===== src/rtl/alu_dispatch_rob.sv =====
// -----------------------------------------------------------------------------
// alu_dispatch_rob
//
// Pipelined dispatcher for the ALU unit classes. An operation is accepted over
// a valid/ready handshake. It is issued with a tag to the external execution
// unit chosen by the opcode MSBs. Out-of-order unit responses are collected in
// a DEPTH-entry reorder buffer. Results are handed back strictly in issue order.
// A flush discards everything in flight and toggles the epoch bit carried in
// every tag, so that late responses from before the flush can be recognised
// and dropped.
//
// Ports:
//   clk, rst_n          clock (rising edge), synchronous active-low reset
//   flush               synchronous flush of all in-flight entries
//   in_valid/in_ready   operation handshake; in_a, in_b, in_opcode payload
//   u_req_valid         one-hot issue strobe per unit; u_req_ready per unit
//   u_req_a/b/opcode    broadcast operands and opcode
//   u_req_tag           {epoch, tail index} of the issued operation
//   u_resp_valid/tag/data/err  per-unit response, unit i in slice i
//   out_valid/out_ready in-order result handshake; out_result, out_err payload
//   occupancy           entries in flight (0..DEPTH)
//   spurious_resp       sticky flag: a current-epoch response hit an entry
//                       that was idle or already complete
// -----------------------------------------------------------------------------
module alu_dispatch_rob #(
   parameter  int XLEN      = 64,
   parameter  int OPC_W     = 5,
   parameter  int CLS_W     = 2,
   parameter  int DEPTH     = 8,
   localparam int NUM_UNITS = 2 ** CLS_W,
   localparam int TAG_W     = $clog2(DEPTH)
) (
   input  logic                           clk,
   input  logic                           rst_n,
   input  logic                           flush,
   input  logic                           in_valid,
   output logic                           in_ready,
   input  logic [XLEN-1:0]                in_a,
   input  logic [XLEN-1:0]                in_b,
   input  logic [OPC_W-1:0]               in_opcode,
   output logic [NUM_UNITS-1:0]           u_req_valid,
   input  logic [NUM_UNITS-1:0]           u_req_ready,
   output logic [XLEN-1:0]                u_req_a,
   output logic [XLEN-1:0]                u_req_b,
   output logic [OPC_W-1:0]               u_req_opcode,
   output logic [TAG_W:0]                 u_req_tag,
   input  logic [NUM_UNITS-1:0]           u_resp_valid,
   input  logic [NUM_UNITS*(TAG_W+1)-1:0] u_resp_tag,
   input  logic [NUM_UNITS*XLEN-1:0]      u_resp_data,
   input  logic [NUM_UNITS-1:0]           u_resp_err,
   output logic                           out_valid,
   input  logic                           out_ready,
   output logic [XLEN-1:0]                out_result,
   output logic                           out_err,
   output logic [TAG_W:0]                 occupancy,
   output logic                           spurious_resp
);

   localparam logic [TAG_W:0] FULL_CNT = (TAG_W+1)'(DEPTH);

   // Ring pointers, fill count and the epoch carried in every issued tag.
   logic [TAG_W-1:0] head;
   logic [TAG_W-1:0] tail;
   logic [TAG_W:0]   count;
   logic             epoch;
   logic             spurious_q;

   // Per-entry status and payload.
   logic [DEPTH-1:0] busy;
   logic [DEPTH-1:0] done;
   logic [XLEN-1:0]  data_q [DEPTH];
   logic [DEPTH-1:0] err_q;

   logic [CLS_W-1:0] cls;
   logic             issue_ok;
   logic             accept;
   logic             retire;
   logic [DEPTH-1:0] acc_vec;
   logic [DEPTH-1:0] ret_vec;
   logic [DEPTH-1:0] eff_busy;
   logic [DEPTH-1:0] eff_done;

   // Response capture decode.
   logic [DEPTH-1:0] cap_we;
   logic [CLS_W-1:0] cap_src [DEPTH];
   logic             spur_hit;
   logic [TAG_W:0]   r_tag;
   logic [TAG_W-1:0] r_idx;

   // ---------------------------------------------------------------------------
   // Issue. Fullness is judged on the registered count only, so a retire in
   // the same cycle never opens a slot for an accept.
   // ---------------------------------------------------------------------------
   assign cls      = in_opcode[OPC_W-1 -: CLS_W];
   assign issue_ok = (count != FULL_CNT) && !flush;
   assign in_ready = issue_ok && u_req_ready[cls];
   assign accept   = in_valid && in_ready;

   // NOTE: every signal driven from always_comb gets a default on entry, so no
   // path through the block leaves it holding a value (which would be a latch).
   always_comb begin
      u_req_valid = '0;
      if (in_valid && issue_ok) begin
         u_req_valid[cls] = 1'b1;
      end
   end

   assign u_req_a      = in_a;
   assign u_req_b      = in_b;
   assign u_req_opcode = in_opcode;
   assign u_req_tag    = {epoch, tail};

   // ---------------------------------------------------------------------------
   // Retire from the head entry.
   // ---------------------------------------------------------------------------
   assign out_valid     = busy[head] && done[head];
   assign out_result    = out_valid ? data_q[head] : '0;
   assign out_err       = out_valid && err_q[head];
   assign retire        = out_valid && out_ready;
   assign occupancy     = count;
   assign spurious_resp = spurious_q;

   assign acc_vec = accept ? (DEPTH'(1) << tail) : '0;
   assign ret_vec = retire ? (DEPTH'(1) << head) : '0;

   // The entry being accepted this cycle already counts as busy and not done.
   // A unit may therefore answer in the same cycle it receives the request.
   assign eff_busy = busy | acc_vec;
   assign eff_done = done & ~acc_vec;

   // ---------------------------------------------------------------------------
   // Response capture. Units are scanned in ascending order, so when two units
   // hit the same entry the lowest index claims it and the rest count as
   // spurious. Stale-epoch responses are ignored without comment.
   // ---------------------------------------------------------------------------
   always_comb begin
      cap_we   = '0;
      spur_hit = 1'b0;
      r_tag    = '0;
      r_idx    = '0;
      for (int j = 0; j < DEPTH; j++) begin
         cap_src[j] = '0;
      end
      for (int i = 0; i < NUM_UNITS; i++) begin
         if (u_resp_valid[i]) begin
            r_tag = u_resp_tag[i*(TAG_W+1) +: (TAG_W+1)];
            r_idx = r_tag[TAG_W-1:0];
            if (r_tag[TAG_W] == epoch) begin
               if (eff_busy[r_idx] && !eff_done[r_idx] && !cap_we[r_idx]) begin
                  cap_we[r_idx]  = 1'b1;
                  cap_src[r_idx] = CLS_W'(i);
               end else begin
                  spur_hit = 1'b1;
               end
            end
         end
      end
   end

   // ---------------------------------------------------------------------------
   // Control state.
   // ---------------------------------------------------------------------------
   // NOTE: sequential state is updated with non-blocking assignments only, so
   // every register here samples the values from before this clock edge.
   always_ff @(posedge clk) begin
      if (!rst_n) begin
         head       <= '0;
         tail       <= '0;
         count      <= '0;
         epoch      <= 1'b0;
         busy       <= '0;
         done       <= '0;
         spurious_q <= 1'b0;
      end else begin
         if (spur_hit) begin
            spurious_q <= 1'b1;
         end
         if (flush) begin
            // A flush overrides any accept, retire or capture in the same cycle.
            head  <= '0;
            tail  <= '0;
            count <= '0;
            epoch <= ~epoch;
            busy  <= '0;
            done  <= '0;
         end else begin
            if (accept) begin
               tail <= tail + 1'b1;
            end
            if (retire) begin
               head <= head + 1'b1;
            end
            case ({accept, retire})
               2'b10:   count <= count + 1'b1;
               2'b01:   count <= count - 1'b1;
               default: count <= count;
            endcase
            busy <= (busy | acc_vec) & ~ret_vec;
            done <= (done & ~acc_vec) | cap_we;
         end
      end
   end

   // NOTE: the payload array is deliberately left out of reset. An entry's data
   // is only ever read once its done bit, which is reset, has been set by a
   // capture.
   always_ff @(posedge clk) begin
      for (int j = 0; j < DEPTH; j++) begin
         if (cap_we[j]) begin
            data_q[j] <= u_resp_data[cap_src[j]*XLEN +: XLEN];
            err_q[j]  <= u_resp_err[cap_src[j]];
         end
      end
   end

endmodule

===== config.mk =====
export PLATFORM = asap7
export DESIGN_NAME = alu_dispatch_rob
export DESIGN_NICKNAME = d
export VERILOG_FILES = /design/src/rtl/alu_dispatch_rob.sv
export SDC_FILE = /design/constraint.sdc
export NUM_CORES = 2
export LEC_CHECK = 0
export ABC_AREA = 1
export BUFFER_PORTS_ARGS = -buffer_cell BUFx2_ASAP7_75t_R
export CAP_MARGIN = 0
export CORE_ASPECT_RATIO = 1.5
export CORE_UTILIZATION = 55
export CORNER = TC
export CTS_CLUSTER_SIZE = 24
export DETAILED_ROUTE_END_ITERATION = 10
export PLACE_DENSITY = 0.82
export SETUP_SLACK_MARGIN = 15.0
export SLEW_MARGIN = 5
export SYNTH_ARGS = -nofsm -noshare
export SYNTH_HDL_FRONTEND = slang
export SYNTH_SLANG_ARGS = --single-unit

===== constraint.sdc =====
# times in ps, capacitances in fF
create_clock -name clk -period 731 [get_ports clk]
set_clock_uncertainty 15 [all_clocks]
set_input_delay 36.55 -clock clk [delete_from_list [all_inputs] [get_ports clk]]
set_output_delay 36.55 -clock clk [all_outputs]
set_load 2 [all_outputs]

===== asap7_excerpts/config.mk =====
# Some lines of asap7/config.mk
# The design's config.mk overrides what is set with ?=.
export DONT_USE_CELLS          = *x1p*_ASAP7* *xp*_ASAP7*
export DONT_USE_CELLS          += SDF* ICG*
export IO_PLACER_H             ?= M4
export IO_PLACER_V             ?= M5
export MIN_ROUTING_LAYER       ?= M2
export MIN_CLK_ROUTING_LAYER   ?= M4
export MAX_ROUTING_LAYER       ?= M7

===== asap7_excerpts/tech.lef =====
# Some lines of asap7/lef/asap7_tech_1x_201209.lef
LAYER M1
  TYPE ROUTING ;
  DIRECTION VERTICAL ;
  PITCH 0.036 ;
  WIDTH 0.018 ;
END M1
LAYER M2
  TYPE ROUTING ;
  DIRECTION HORIZONTAL ;
  WIDTH 0.018 ;
  PITCH 0.045 0.036 ;
END M2
LAYER M3
  TYPE ROUTING ;
  DIRECTION VERTICAL ;
  PITCH 0.036 ;
  WIDTH 0.018 ;
END M3
LAYER M4
  TYPE ROUTING ;
  DIRECTION HORIZONTAL ;
  PITCH 0.048 ;
  WIDTH 0.024 ;
END M4
LAYER M5
  TYPE ROUTING ;
  DIRECTION VERTICAL ;
  PITCH 0.048 ;
  WIDTH 0.024 ;
END M5
LAYER M6
  TYPE ROUTING ;
  DIRECTION HORIZONTAL ;
  PITCH 0.064 ;
  WIDTH 0.032 ;
END M6
LAYER M7
  TYPE ROUTING ;
  DIRECTION VERTICAL ;
  PITCH 0.064 ;
  WIDTH 0.032 ;
  TYPE ROUTING ;
  DIRECTION VERTICAL ;
END M7
# Some lines of asap7/lef/asap7sc7p5t_28_R_1x_220121a.lef
SITE asap7sc7p5t
  CLASS CORE ;
  SIZE 0.054 BY 0.270 ;
END asap7sc7p5t

===== asap7_excerpts/setRC.tcl =====
# Some lines of asap7/setRC.tcl
# kohm/um and fF/um, for estimates until the routed wires are extracted.
set_layer_rc -layer M2 -resistance 4.62311E-02 -capacitance 1.84542E-01
set_layer_rc -layer M3 -resistance 3.63251E-02 -capacitance 1.53955E-01
set_layer_rc -layer M4 -resistance 2.03083E-02 -capacitance 1.89434E-01
set_layer_rc -layer M5 -resistance 1.93005E-02 -capacitance 1.71593E-01
set_layer_rc -layer M6 -resistance 1.18619E-02 -capacitance 1.76146E-01
set_layer_rc -layer M7 -resistance 1.25311E-02 -capacitance 1.47030E-01
set_wire_rc -signal -resistance 3.23151E-02 -capacitance 1.73323E-01
set_wire_rc -clock -resistance 5.13971E-02 -capacitance 1.44549E-01

===== asap7_excerpts/cells.lib =====
/* Excerpt of the cell library that the flow read, with its values unchanged. It holds, for a
   selection of cell families, the type with the most total area after synthesis. Some cells of the
   worst setup path after synthesis are included. Delay tables are given for some arcs of that path,
   cut to the rows and columns near its slews and loads. The other tables are samples, cut to their
   first index points. Units and nominal conditions, the same in each file, are given once. Other
   cells, attributes and tables are omitted. */
/* asap7/lib/NLDM/asap7sc7p5t_AO_RVT_TT_nldm_211120.lib.gz */
library (asap7sc7p5t_AO_RVT_TT_nldm_211120) {
  delay_model : table_lookup;
  capacitive_load_unit (1,ff);
  leakage_power_unit : "1pW";
  time_unit : "1ps";
  voltage_unit : "1V";
  input_threshold_pct_fall : 50;
  input_threshold_pct_rise : 50;
  nom_temperature : 25;
  nom_voltage : 0.7;
  output_threshold_pct_fall : 50;
  output_threshold_pct_rise : 50;
  slew_lower_threshold_pct_fall : 10;
  slew_lower_threshold_pct_rise : 10;
  slew_upper_threshold_pct_fall : 90;
  slew_upper_threshold_pct_rise : 90;
  operating_conditions (PVT_0P7V_25C) {
    process : 1;
    temperature : 25;
    voltage : 0.7;
  }
  lu_table_template (delay_template_7x7_x1) {
    variable_1 : input_net_transition;
    variable_2 : total_output_net_capacitance;
  }
  cell (AO21x1_ASAP7_75t_R) {
    area : 0.08748;
    leakage_power () {
      value : 121.333;
    }
    pin (Y) {
      direction : output;
      function : "(A1 * A2) + (B)";
      max_capacitance : 46.08;
    }
    pin (A1) {
      direction : input;
      capacitance : 0.556025;
    }
    pin (A2) {
      direction : input;
      capacitance : 0.57002;
    }
    pin (B) {
      direction : input;
      capacitance : 0.570737;
    }
  }
  cell (AOI21x1_ASAP7_75t_R) {
    area : 0.11664;
    pin (Y) {
      direction : output;
      function : "(!A1 * !B) + (!A2 * !B)";
      max_capacitance : 23.04;
      timing () {
        related_pin : "A2";
        timing_sense : negative_unate;
        timing_type : combinational;
        cell_rise (delay_template_7x7_x1) {
          index_1 ("5, 10, 20");
          index_2 ("1.44, 2.88, 5.76, 11.52");
          values ( \
            "13.0825, 18.6841, 29.846, 52.1161", \
            "14.4887, 20.0967, 31.2791, 53.5571", \
            "17.1697, 22.8172, 33.9947, 56.2696" \
          );
        }
      }
    }
    pin (A1) {
      direction : input;
      capacitance : 1.11252;
    }
    pin (A2) {
      direction : input;
      capacitance : 0.963289;
    }
    pin (B) {
      direction : input;
      capacitance : 1.13437;
    }
  }
}
/* asap7/lib/NLDM/asap7sc7p5t_INVBUF_RVT_TT_nldm_220122.lib.gz */
library (asap7sc7p5t_INVBUF_RVT_TT_nldm_211120) {
  lu_table_template (delay_template_7x7_x1) {
    variable_1 : input_net_transition;
    variable_2 : total_output_net_capacitance;
  }
  cell (BUFx3_ASAP7_75t_R) {
    area : 0.08748;
    pin (Y) {
      direction : output;
      function : "A";
      max_capacitance : 92.16;
      timing () {
        related_pin : "A";
        timing_sense : positive_unate;
        timing_type : combinational;
        cell_rise (delay_template_7x7_x1) {
          index_1 ("40, 80, 160");
          index_2 ("5.76, 11.52, 23.04");
          values ( \
            "32.3295, 40.228, 55.5787", \
            "39.5581, 47.4627, 62.842", \
            "49.3642, 57.2867, 72.6131" \
          );
        }
      }
    }
    pin (A) {
      direction : input;
      capacitance : 0.62959;
    }
  }
  cell (INVx2_ASAP7_75t_R) {
    area : 0.05832;
    pin (Y) {
      direction : output;
      function : "!A";
      max_capacitance : 92.16;
      timing () {
        related_pin : "A";
        timing_sense : negative_unate;
        timing_type : combinational;
        cell_rise (delay_template_7x7_x1) {
          index_1 ("20, 40, 80, 160");
          index_2 ("2.88, 5.76, 11.52");
          values ( \
            "14.8192, 20.7805, 32.1129", \
            "20.0835, 27.8112, 39.6002", \
            "27.2426, 38.1003, 53.869", \
            "36.9854, 52.263, 74.0819" \
          );
        }
      }
    }
    pin (A) {
      direction : input;
      capacitance : 1.19281;
    }
  }
}
/* asap7/lib/NLDM/asap7sc7p5t_OA_RVT_TT_nldm_211120.lib.gz */
library (asap7sc7p5t_OA_RVT_TT_nldm_211120) {
  lu_table_template (delay_template_7x7_x1) {
    variable_1 : input_net_transition;
    variable_2 : total_output_net_capacitance;
  }
  cell (OAI21x1_ASAP7_75t_R) {
    area : 0.11664;
    pin (Y) {
      direction : output;
      function : "(!A1 * !A2) + (!B)";
      max_capacitance : 46.08;
      timing () {
        related_pin : "A2";
        timing_sense : negative_unate;
        timing_type : combinational;
        cell_fall (delay_template_7x7_x1) {
          index_1 ("40, 80");
          index_2 ("0.72, 1.44, 2.88, 5.76");
          values ( \
            "14.0621, 16.9359, 21.9755, 30.9006", \
            "17.9028, 21.7487, 28.0838, 38.6772" \
          );
        }
      }
    }
    pin (A1) {
      direction : input;
      capacitance : 1.1124;
    }
    pin (A2) {
      direction : input;
      capacitance : 0.952497;
    }
    pin (B) {
      direction : input;
      capacitance : 1.25069;
    }
  }
}
/* asap7/lib/NLDM/asap7sc7p5t_SEQ_RVT_TT_nldm_220123.lib */
library (asap7sc7p5t_SEQ_RVT_TT_nldm_220123) {
  lu_table_template (delay_template_7x7) {
    variable_1 : input_net_transition;
    variable_2 : total_output_net_capacitance;
  }
  power_lut_template (passive_power_template_7x1) {
    variable_1 : input_transition_time;
  }
  cell (DFFHQNx1_ASAP7_75t_R) {
    area : 0.2916;
    leakage_power () {
      value : 229.737;
    }
    pin (QN) {
      direction : output;
      function : "IQN";
      max_capacitance : 46.08;
      timing () {
        related_pin : "CLK";
        timing_sense : non_unate;
        timing_type : rising_edge;
        cell_fall (delay_template_7x7) {
          index_1 ("5, 10");
          index_2 ("2.88, 5.76");
          values ( \
            "58.9449, 71.3712", \
            "60.6831, 73.1098" \
          );
        }
      }
    }
    pin (CLK) {
      direction : input;
      capacitance : 0.474736;
      internal_power () {
        when : "(!D * !QN)";
        fall_power (passive_power_template_7x1) {
          index_1 ("5, 10");
          values ( \
            "0.573837, 0.570405" \
          );
        }
      }
    }
    pin (D) {
      direction : input;
      capacitance : 0.558822;
    }
    ff (IQN,IQNN) {
      clocked_on : "CLK";
      next_state : "!D";
    }
  }
}
/* asap7/lib/NLDM/asap7sc7p5t_SIMPLE_RVT_TT_nldm_211120.lib.gz */
library (asap7sc7p5t_SIMPLE_RVT_TT_nldm_211120) {
  lu_table_template (delay_template_7x7_x1) {
    variable_1 : input_net_transition;
    variable_2 : total_output_net_capacitance;
  }
  cell (NAND2x1_ASAP7_75t_R) {
    area : 0.08748;
    leakage_power () {
      value : 91.2355;
    }
    pin (Y) {
      direction : output;
      function : "(!A) + (!B)";
      max_capacitance : 46.08;
    }
    pin (A) {
      direction : input;
      capacitance : 0.990183;
    }
    pin (B) {
      direction : input;
      capacitance : 0.990331;
    }
  }
  cell (NAND2x2_ASAP7_75t_R) {
    area : 0.1458;
    pin (Y) {
      direction : output;
      function : "(!A) + (!B)";
      max_capacitance : 92.16;
      timing () {
        related_pin : "B";
        timing_sense : negative_unate;
        timing_type : combinational;
        cell_rise (delay_template_7x7_x1) {
          index_1 ("20, 40, 80");
          index_2 ("5.76, 11.52");
          values ( \
            "22.8014, 34.3481", \
            "30.0821, 42.0118", \
            "40.9095, 56.0028" \
          );
        }
      }
    }
    pin (A) {
      direction : input;
      capacitance : 1.92205;
    }
    pin (B) {
      direction : input;
      capacitance : 2.03952;
    }
  }
  cell (NOR2x1_ASAP7_75t_R) {
    area : 0.08748;
    leakage_power () {
      value : 82.0628;
    }
    pin (Y) {
      direction : output;
      function : "(!A * !B)";
      max_capacitance : 46.08;
      timing () {
        related_pin : "B";
        timing_sense : negative_unate;
        timing_type : combinational;
        cell_fall (delay_template_7x7_x1) {
          index_1 ("10, 20");
          index_2 ("0.72, 1.44");
          values ( \
            "9.06089, 11.5417", \
            "11.6821, 14.8341" \
          );
        }
      }
    }
    pin (A) {
      direction : input;
      capacitance : 1.00136;
    }
    pin (B) {
      direction : input;
      capacitance : 1.01718;
    }
  }
}

## After elaboration in Yosys (flattened, before gate mapping)

Memory sizes are Yosys's and may differ from the RTL's. A register that Yosys moved wholly into a read port is not among the register bits.
Cells that the tools add are included.

| storage, ports and cells | value |
|---|---|
| word-level logic and storage cells | 234 |
| memory bits (read-only) | 8 |
| register bits after elaboration | 36 |
| input port bits | 422 |
| bits in writable memories | 512 |
| output and inout bits | 213 |
| memories | 2 |

| operators by class | value |
|---|---|
| shift operators | 10 |
| equal/unequal tests | 7 |
| bitwise gates (word level) | 18 |
| muxes and demuxes | 119 |
| reduce and logical (&&, ||, !) cells | 34 |
| order comparisons | 25 |
| $add $sub $neg | 4 |

Memory list:

| name | depth | bits a word | read ports | clocked after Yosys merged registers in | wr ports | line | RTL |
|---|---|---|---|---|---|---|---|
| data_q | 8 | 64 | 1 | 1 | 8 | 71 | `logic [XLEN-1:0] data_q [DEPTH];` |
| (name not given) | 8 | 1 | 1 | 0 | 0 | 149 | `if (eff_busy[r_idx] && !eff_done[r_idx] && !cap_we[r_idx]) begin` |

Operators with widths:

| cell | count |
|---|---|
| $shiftx 256x9->64 | 8 |
| $mux 8 | 14 |
| $mux 16 | 6 |
| $mux 64 | 1 |
| $mux 1 | 57 |
| $or 8x8->8 | 6 |
| $mux 15 | 3 |
| $bmux 1 s3 | 14 |
| $lt 2x3->1 const B | 9 |
| $and 8x8->8 | 3 |
| $not 8->8 | 3 |
| $logic_and 1x1->1 | 23 |
| $lt 3x4->1 const B | 5 |
| $bmux 1 s2 | 9 |
| $demux 2 s3 | 3 |
| $or 16x16->16 | 1 |
| $shl 1x3->8 const A | 2 |
| $demux 1 s3 | 4 |
| $ge 3x1->1 const B | 4 |
| $ge 4x4->1 const B | 3 |
| $lt 4x1->1 const B | 3 |
| $not 3->4 | 3 |
| $logic_not 1->1 | 9 |
| $pmux 4 s2 | 1 |
| 15 further kinds | 23 |

## Longest topological paths before layout

| depth | value |
|---|---|
| depth after elaboration | 38 |
| depth in mapped cells | 36 |

## Worst setup path before layout

OpenSTA, ideal clock, no wires.

| timing path | value |
|---|---|
| kind | flip-flop to flip-flop |
| from | register count[3] (netlist: occupancy[3]) |
| to | memory data_q[2][29] |
| stages on the path, launching flop included | 36 |
| path buffers | 3 |
| period minus slack after synthesis | 835.5 ps |
| data required time | 695.7 ps |
| data arrival time | 800.2 ps |
| path slack | -104.5 ps |
| cells stage by stage | DFFHQNx1 INVx2 NAND2x1 OAI21x1 NOR2x2 NAND2x2 OAI21x1 INVx1 NAND2x1 NAND2x1 NAND2x1 NOR2x2 NOR3x1 NAND2x1 AOI21x1 NAND2x1 OAI21x1 BUFx6f OAI21x1 NOR2x1 AOI21x1 AND2x2 AOI21x1 NAND2x2 OAI21x1 NAND2x1 NOR2x1 AOI21x1 BUFx3 AOI21x1 NAND2x2 INVx3 BUFx3 NAND2x1 OAI21x1 NOR2x1 |

RTL lines:

| element | line | RTL |
|---|---|---|
| start: declaration | 64 | `logic [TAG_W:0] count;` |
| start signal: assignment | 194 | `2'b10: count <= count + 1'b1;` |
| start signal: assignment | 195 | `2'b01: count <= count - 1'b1;` |
| start signal: assignment | 196 | `default: count <= count;` |
| end: declaration | 71 |  |

## Cells and area after synthesis, for the excerpt's cell types

Cells by type:

| library cell | count | area (um^2) |
|---|---|---|
| DFFHQNx1 | 551 | 160.672 |
| NAND2x1 | 1060 | 92.729 |
| AO21x1 | 959 | 83.893 |
| AOI21x1 | 653 | 76.166 |
| NOR2x1 | 845 | 73.921 |
| OAI21x1 | 298 | 34.759 |
| BUFx3 | 57 | 4.986 |
| NAND2x2 | 6 | 0.875 |
| INVx2 | 8 | 0.467 |
| other types (28) | 2326 | 190.779 |
| all cells | 6763 | 719.246 |

## Cell delays on the worst setup path before layout

OpenSTA, ideal clock, no wires.

| launch | value |
|---|---|
| kind | flip-flop to flip-flop |
| clock arrival at the launching flip-flop | 0.0 ps |

Arc by arc:

| library cell | arc | transitions | slew at the input (ps) | fanout | load (fF) | arc delay (ps) |
|---|---|---|---|---|---|---|
| DFFHQNx1 | CLK -> QN | rise -> fall | 0.0 | 4 | 4.40 | 63.8 |
| INVx2 | A -> Y | fall -> rise | 44.6 | 2 | 2.99 | 21.2 |
| NAND2x1 | B -> Y | rise -> fall | 24.3 | 1 | 0.95 | 11.8 |
| OAI21x1 | A2 -> Y | fall -> rise | 14.2 | 2 | 3.01 | 21.8 |
| NOR2x2 | B -> Y | rise -> fall | 34.1 | 5 | 4.21 | 21.2 |
| NAND2x2 | A -> Y | fall -> rise | 22.8 | 10 | 7.32 | 28.7 |
| OAI21x1 | A2 -> Y | rise -> fall | 40.4 | 6 | 4.16 | 26.0 |
| INVx1 | A -> Y | fall -> rise | 34.3 | 1 | 0.99 | 16.2 |
| NAND2x1 | B -> Y | rise -> fall | 18.2 | 1 | 0.95 | 10.7 |
| NAND2x1 | A -> Y | fall -> rise | 13.9 | 1 | 0.99 | 14.7 |
| NAND2x1 | A -> Y | rise -> fall | 16.6 | 1 | 1.93 | 13.9 |
| NOR2x2 | A -> Y | fall -> rise | 17.0 | 3 | 4.32 | 18.6 |
| [12 not listed] | n/a | n/a | n/a | n/a | n/a | n/a |
| OAI21x1 | A2 -> Y | rise -> fall | 45.9 | 1 | 0.95 | 15.6 |
| NAND2x1 | A -> Y | fall -> rise | 17.0 | 1 | 1.02 | 15.9 |
| NOR2x1 | B -> Y | rise -> fall | 17.4 | 1 | 0.96 | 12.0 |
| AOI21x1 | A2 -> Y | fall -> rise | 13.3 | 6 | 5.45 | 30.9 |
| BUFx3 | A -> Y | rise -> rise | 53.3 | 10 | 9.63 | 40.0 |
| AOI21x1 | A2 -> Y | rise -> fall | 32.9 | 4 | 3.82 | 23.2 |
| NAND2x2 | B -> Y | fall -> rise | 31.5 | 8 | 6.57 | 28.6 |
| INVx3 | A -> Y | rise -> fall | 42.1 | 7 | 6.57 | 21.5 |
| BUFx3 | A -> Y | fall -> fall | 24.4 | 10 | 10.05 | 34.2 |
| NAND2x1 | B -> Y | fall -> rise | 27.0 | 1 | 1.25 | 17.7 |
| OAI21x1 | B -> Y | rise -> fall | 21.2 | 1 | 1.01 | 13.7 |
| NOR2x1 | B -> Y | fall -> rise | 15.9 | 1 | 0.56 | 10.5 |

| at the end point | value |
|---|---|
| data arrival time | 800.2 ps |
| data required time | 695.7 ps |
| path slack | -104.5 ps |

==> key figures <==
Placement
  • HPWL Detailed: 17.6 mm
  • GPL Wtd Cong: 0.657
  • Cell total after placement: 7456
  • Number of port buffers: 372
  • Area post-placement: 784 sq um

STA
  • Max-slew violation count: 0
  • Unrepaired setup endpoints after global routing: true
  • Setup tns final: -44053 ps
  • Hold slack: around 6 ps
  • Tcrit/Tclk final: 114%
  • Endpoints failing hold: 0
  • Crit path time final: 834 ps
  • Slew @ Worst Pin: 262 ps
  • Setup violations, final: 528
  • Slew headroom: 18.1%
  • Fin worst setup slack: -103 ps
  • F_max: 1200 MHz

Setup path
  • Req. time, crit path: 793 ps
  • Delay of the slowest critical-path stage: 64 ps
  • R2R setup slack: -103 ps
  • Worst Path Arrival: 896 ps
  • End of the worst register-to-register path: data_q[1][6]$_DFFE_PP_
  • CP startpoint: occupancy[1]$_SDFFE_PP0P_
  • Startpoint Class: register
  • Worst r2r src: occupancy[1]$_SDFFE_PP0P_
  • CP Class: reg -> reg
  • Setup crit end kind: register
  • Reg2Reg Depth: 33
  • Crit-path slowest cell: DFFHQNx1
  • Setup crit end: data_q[1][6]$_DFFE_PP_
  • Max FO, Critical Path: 17
  • CP most frequent cell: AOI21x1

Routing
  • Total number of vias: 72.2k
  • Drt total wl: 28.0 mm
  • Antenna Violating Nets Remaining: 0
  • Drt wl/cell: between 3 and 4 um
  • DRT iter0 DRCs: 1571
  • Drt drc: 0
  • Via/cell ratio: 8.61
  • Drt first pass iters: 7

Power and ir drop
  • P_int: between 0.002 and 0.0025 W
  • Reg power frac: 44.1%
  • Static Leak: 1020 nW
  • Clk network pwr share: 27.1%
  • PwrDens: about 3600 mW/mm^2
  • Sw Pwr: 0.00100 W
  • VDD IR max: 3.66 mV
  • Net Sw Frac: 30.9%
  • Combinational share of power: 28.8%

Clock tree
  • CTS tree: done
  • Clk buf depth: 3
  • Clk root buf: BUFx16f
  • Worst skew pair latency: roughly 96 ps
  • CTS Sinks: 551
  • Num CTS Buffers: 30
  • H-tree depth: 1
  • Clk slew on worst S/H paths: 20 ps

Logic synthesis
  • Count of state elements after synthesis: approximately 550
  • Ys Warns: 1
  • Top cell type's share of synthesized area: 22.3%
  • Cell Area, Synth: 719 sq um
  • Ys flop type: DFFHQNx1
  • Seq/Total Area, Yosys: 22.3%
  • Synth top cells by count: NAND2x1, AO21x1, NOR2x1, AOI21x1, BUFx2
  • Cells after Synth: slightly below 7k
  • Synth area leaders: DFFHQNx1, NAND2x1, AO21x1
  • Area leader, netlist: DFFHQNx1
  • Count of distinct cell types in the synthesized netlist: 37
  • Avg Cell Area, Syn: 0.106 sq um
  • Mapped Nets: ~7k
  • Post-synth ARST share: 0%
  • Top-count cell post-synth: NAND2x1

Cells and area
  • Share of cells above drive strength 1: 36.2%
  • N_diodes: 0
  • Post-layout util: 69.3%
  • Syn-to-layout area delta: 25.1%
  • Final-stage net count: approximately 8.4k
  • Post-route cell area: 900 sq um
  • Non-filler cells, final: between 8k and 9k

Floorplanning
  • # rows: 163
  • Die X: 31.5 um
  • CORE AREA: 0.00130 sq mm
  • Die area: between 0.001 and 0.0015 sq mm
  • Starting Density: 55.4%
  • Ports: between 600 and 700
  • Die height: 46.3 um

Global route
  • Largest net degree at the start of global routing: 149
  • Vias in the first global route: 64.0k
  • Tot GR Track Use: 21.6%
  • Gr ovfl total: 0
  • First-pass GRT wire length: 38.5 mm

Status
  • Failing checks: setup timing
  • Run status: finished with violations

Min path
  • HP Class: in -> reg

Run
  • Max Cap Viol: 0
## worst max-delay path, delay by kind of cell, from the launching register on
kind,cells,cell delay (ps)
AOI/OAI and AO/OA,13,279
buffers and inverters,5,134
DFF,1,64
and+or+nand+nor,15,300
## flip-flops by register name (all words and copies together) (netlist names), named ones only
signal,cells
epoch,1
head,3
data_q,512
spurious_resp,1
busy,8
done,8
tail,3
occupancy,4
err_q,8
## worst min path at each step
stage / depth (start not counted) / end / from / slack, ps
5_1_grt: 5 / data_q[6][49]$_DFFE_PP_ / u_resp_data[241] / 5
3_5_place_dp: 2 / spurious_resp$_SDFFE_PN0P_ / rst_n / 46
6_report: 6 / data_q[2][22]$_DFFE_PP_ / u_resp_data[22] / 6
4_1_cts: 6 / data_q[7][40]$_DFFE_PP_ / u_resp_data[40] / 0.1
2_1_floorplan: 1 / spurious_resp$_SDFFE_PN0P_ / rst_n / 25
3_3_place_gp: 2 / spurious_resp$_SDFFE_PN0P_ / rst_n / 46
## routing by layer
layer	wire length [um]	share of wire (%)	GRT usage [%]
M6	86	0.31	0.0634
M5	2040	7.3	9.33
M3	13400	48	44.5
M7	37	0.13	0.143
M4	5690	20	8.17
M2	6790	24	43.2
## power by group through the flow
stage                     combinational, W  sequential [W]  clock (W)
after floorplan                   0.000729         0.00142          0
after global placement            0.000805         0.00144          0
after detailed placement          0.000821         0.00144          0
after CTS                         0.000901         0.00142   0.000860
after global routing              0.000965         0.00143   0.000884
final                             0.000931         0.00143   0.000876
## cells by family (layout without fill, tap and decap cells)
| logic type | count (synthesis) | count (layout) | synth area share, % |
|---|---|---|---|
| AOI/OAI and AO/OA | 2426 | 2426 | 35.1 |
| xor gates and xnor gates | 3 | 3 | 0.0669 |
| adders and majority gates | 2 | 2 | 0.0568 |
| buffers and inverters | 1160 | 2376 | 10.2 |
| DFF | 551 | 551 | 22.3 |
| and+or+nand+nor | 2621 | 2622 | 32.2 |
## layout make-up
type	instances	area (sq um)
clock buffers	48	16.8
repair buffers	1871	189
multi-input cells	5053	499
inverters	448	20.7
repair inverters	2	0.233
well taps	408	11.9
flip-flops and latches	551	161
fillers	5602	398
clock inverters	7	0.831
## through the flow
step	power [W]	setup WS, ps
after floorplan	0.00215	-94.8
after global placement	0.00225	-106
after detailed placement	0.00227	-117
after CTS	0.00318	-60.4
after global routing	0.00328	-115
final	0.00324	-103
## cell usage in the layout, fill, tap and decap left out, types with 7 or more instances in the layout
| cell type | netlist | final |
|---|---|---|
| INVx1 | 438 | 415 |
| NOR2x2 | 6 | 118 |
| BUFx3 | 57 | 366 |
| BUFx10 | 0 | 11 |
| BUFx2 | 640 | 1095 |
| DFFHQNx1 | 551 | 548 |
| AND3x1 | 157 | 157 |
| AND2x2 | 275 | 262 |
| BUFx4 | 2 | 7 |
| NAND2x2 | 6 | 112 |
| AO21x1 | 959 | 959 |
| NAND3x1 | 21 | 19 |
| AOI21x1 | 653 | 653 |
| AND2x4 | 0 | 13 |
| NOR2x1 | 845 | 734 |
| OR3x1 | 237 | 237 |
| INVx4 | 0 | 9 |
| INVx2 | 8 | 13 |
| AOI22x1 | 92 | 92 |
| OAI21x1 | 298 | 298 |
| OA22x2 | 7 | 7 |
| INVx3 | 2 | 13 |
| BUFx6f | 8 | 227 |
| NAND2x1 | 1060 | 954 |
| BUFx4f | 4 | 26 |
| BUFx12f | 0 | 146 |
| OA21x2 | 399 | 399 |
| BUFx24 | 0 | 35 |
## repair_timing
| item | 4_1_cts | 5_1_grt |
|---|---|---|
| setup buffers | 63 | 54 |
| gates cloned | 25 | 19 |
| setup endpoints to repair | 529 | 529 |
| endpoints found under the hold margin | 530 | 0 |
| pin swaps | 56 | 94 |
| hold buffers | 716 | 0 |
| resized for setup | 254 | 265 |
Power figures use the tool's default switching activity.
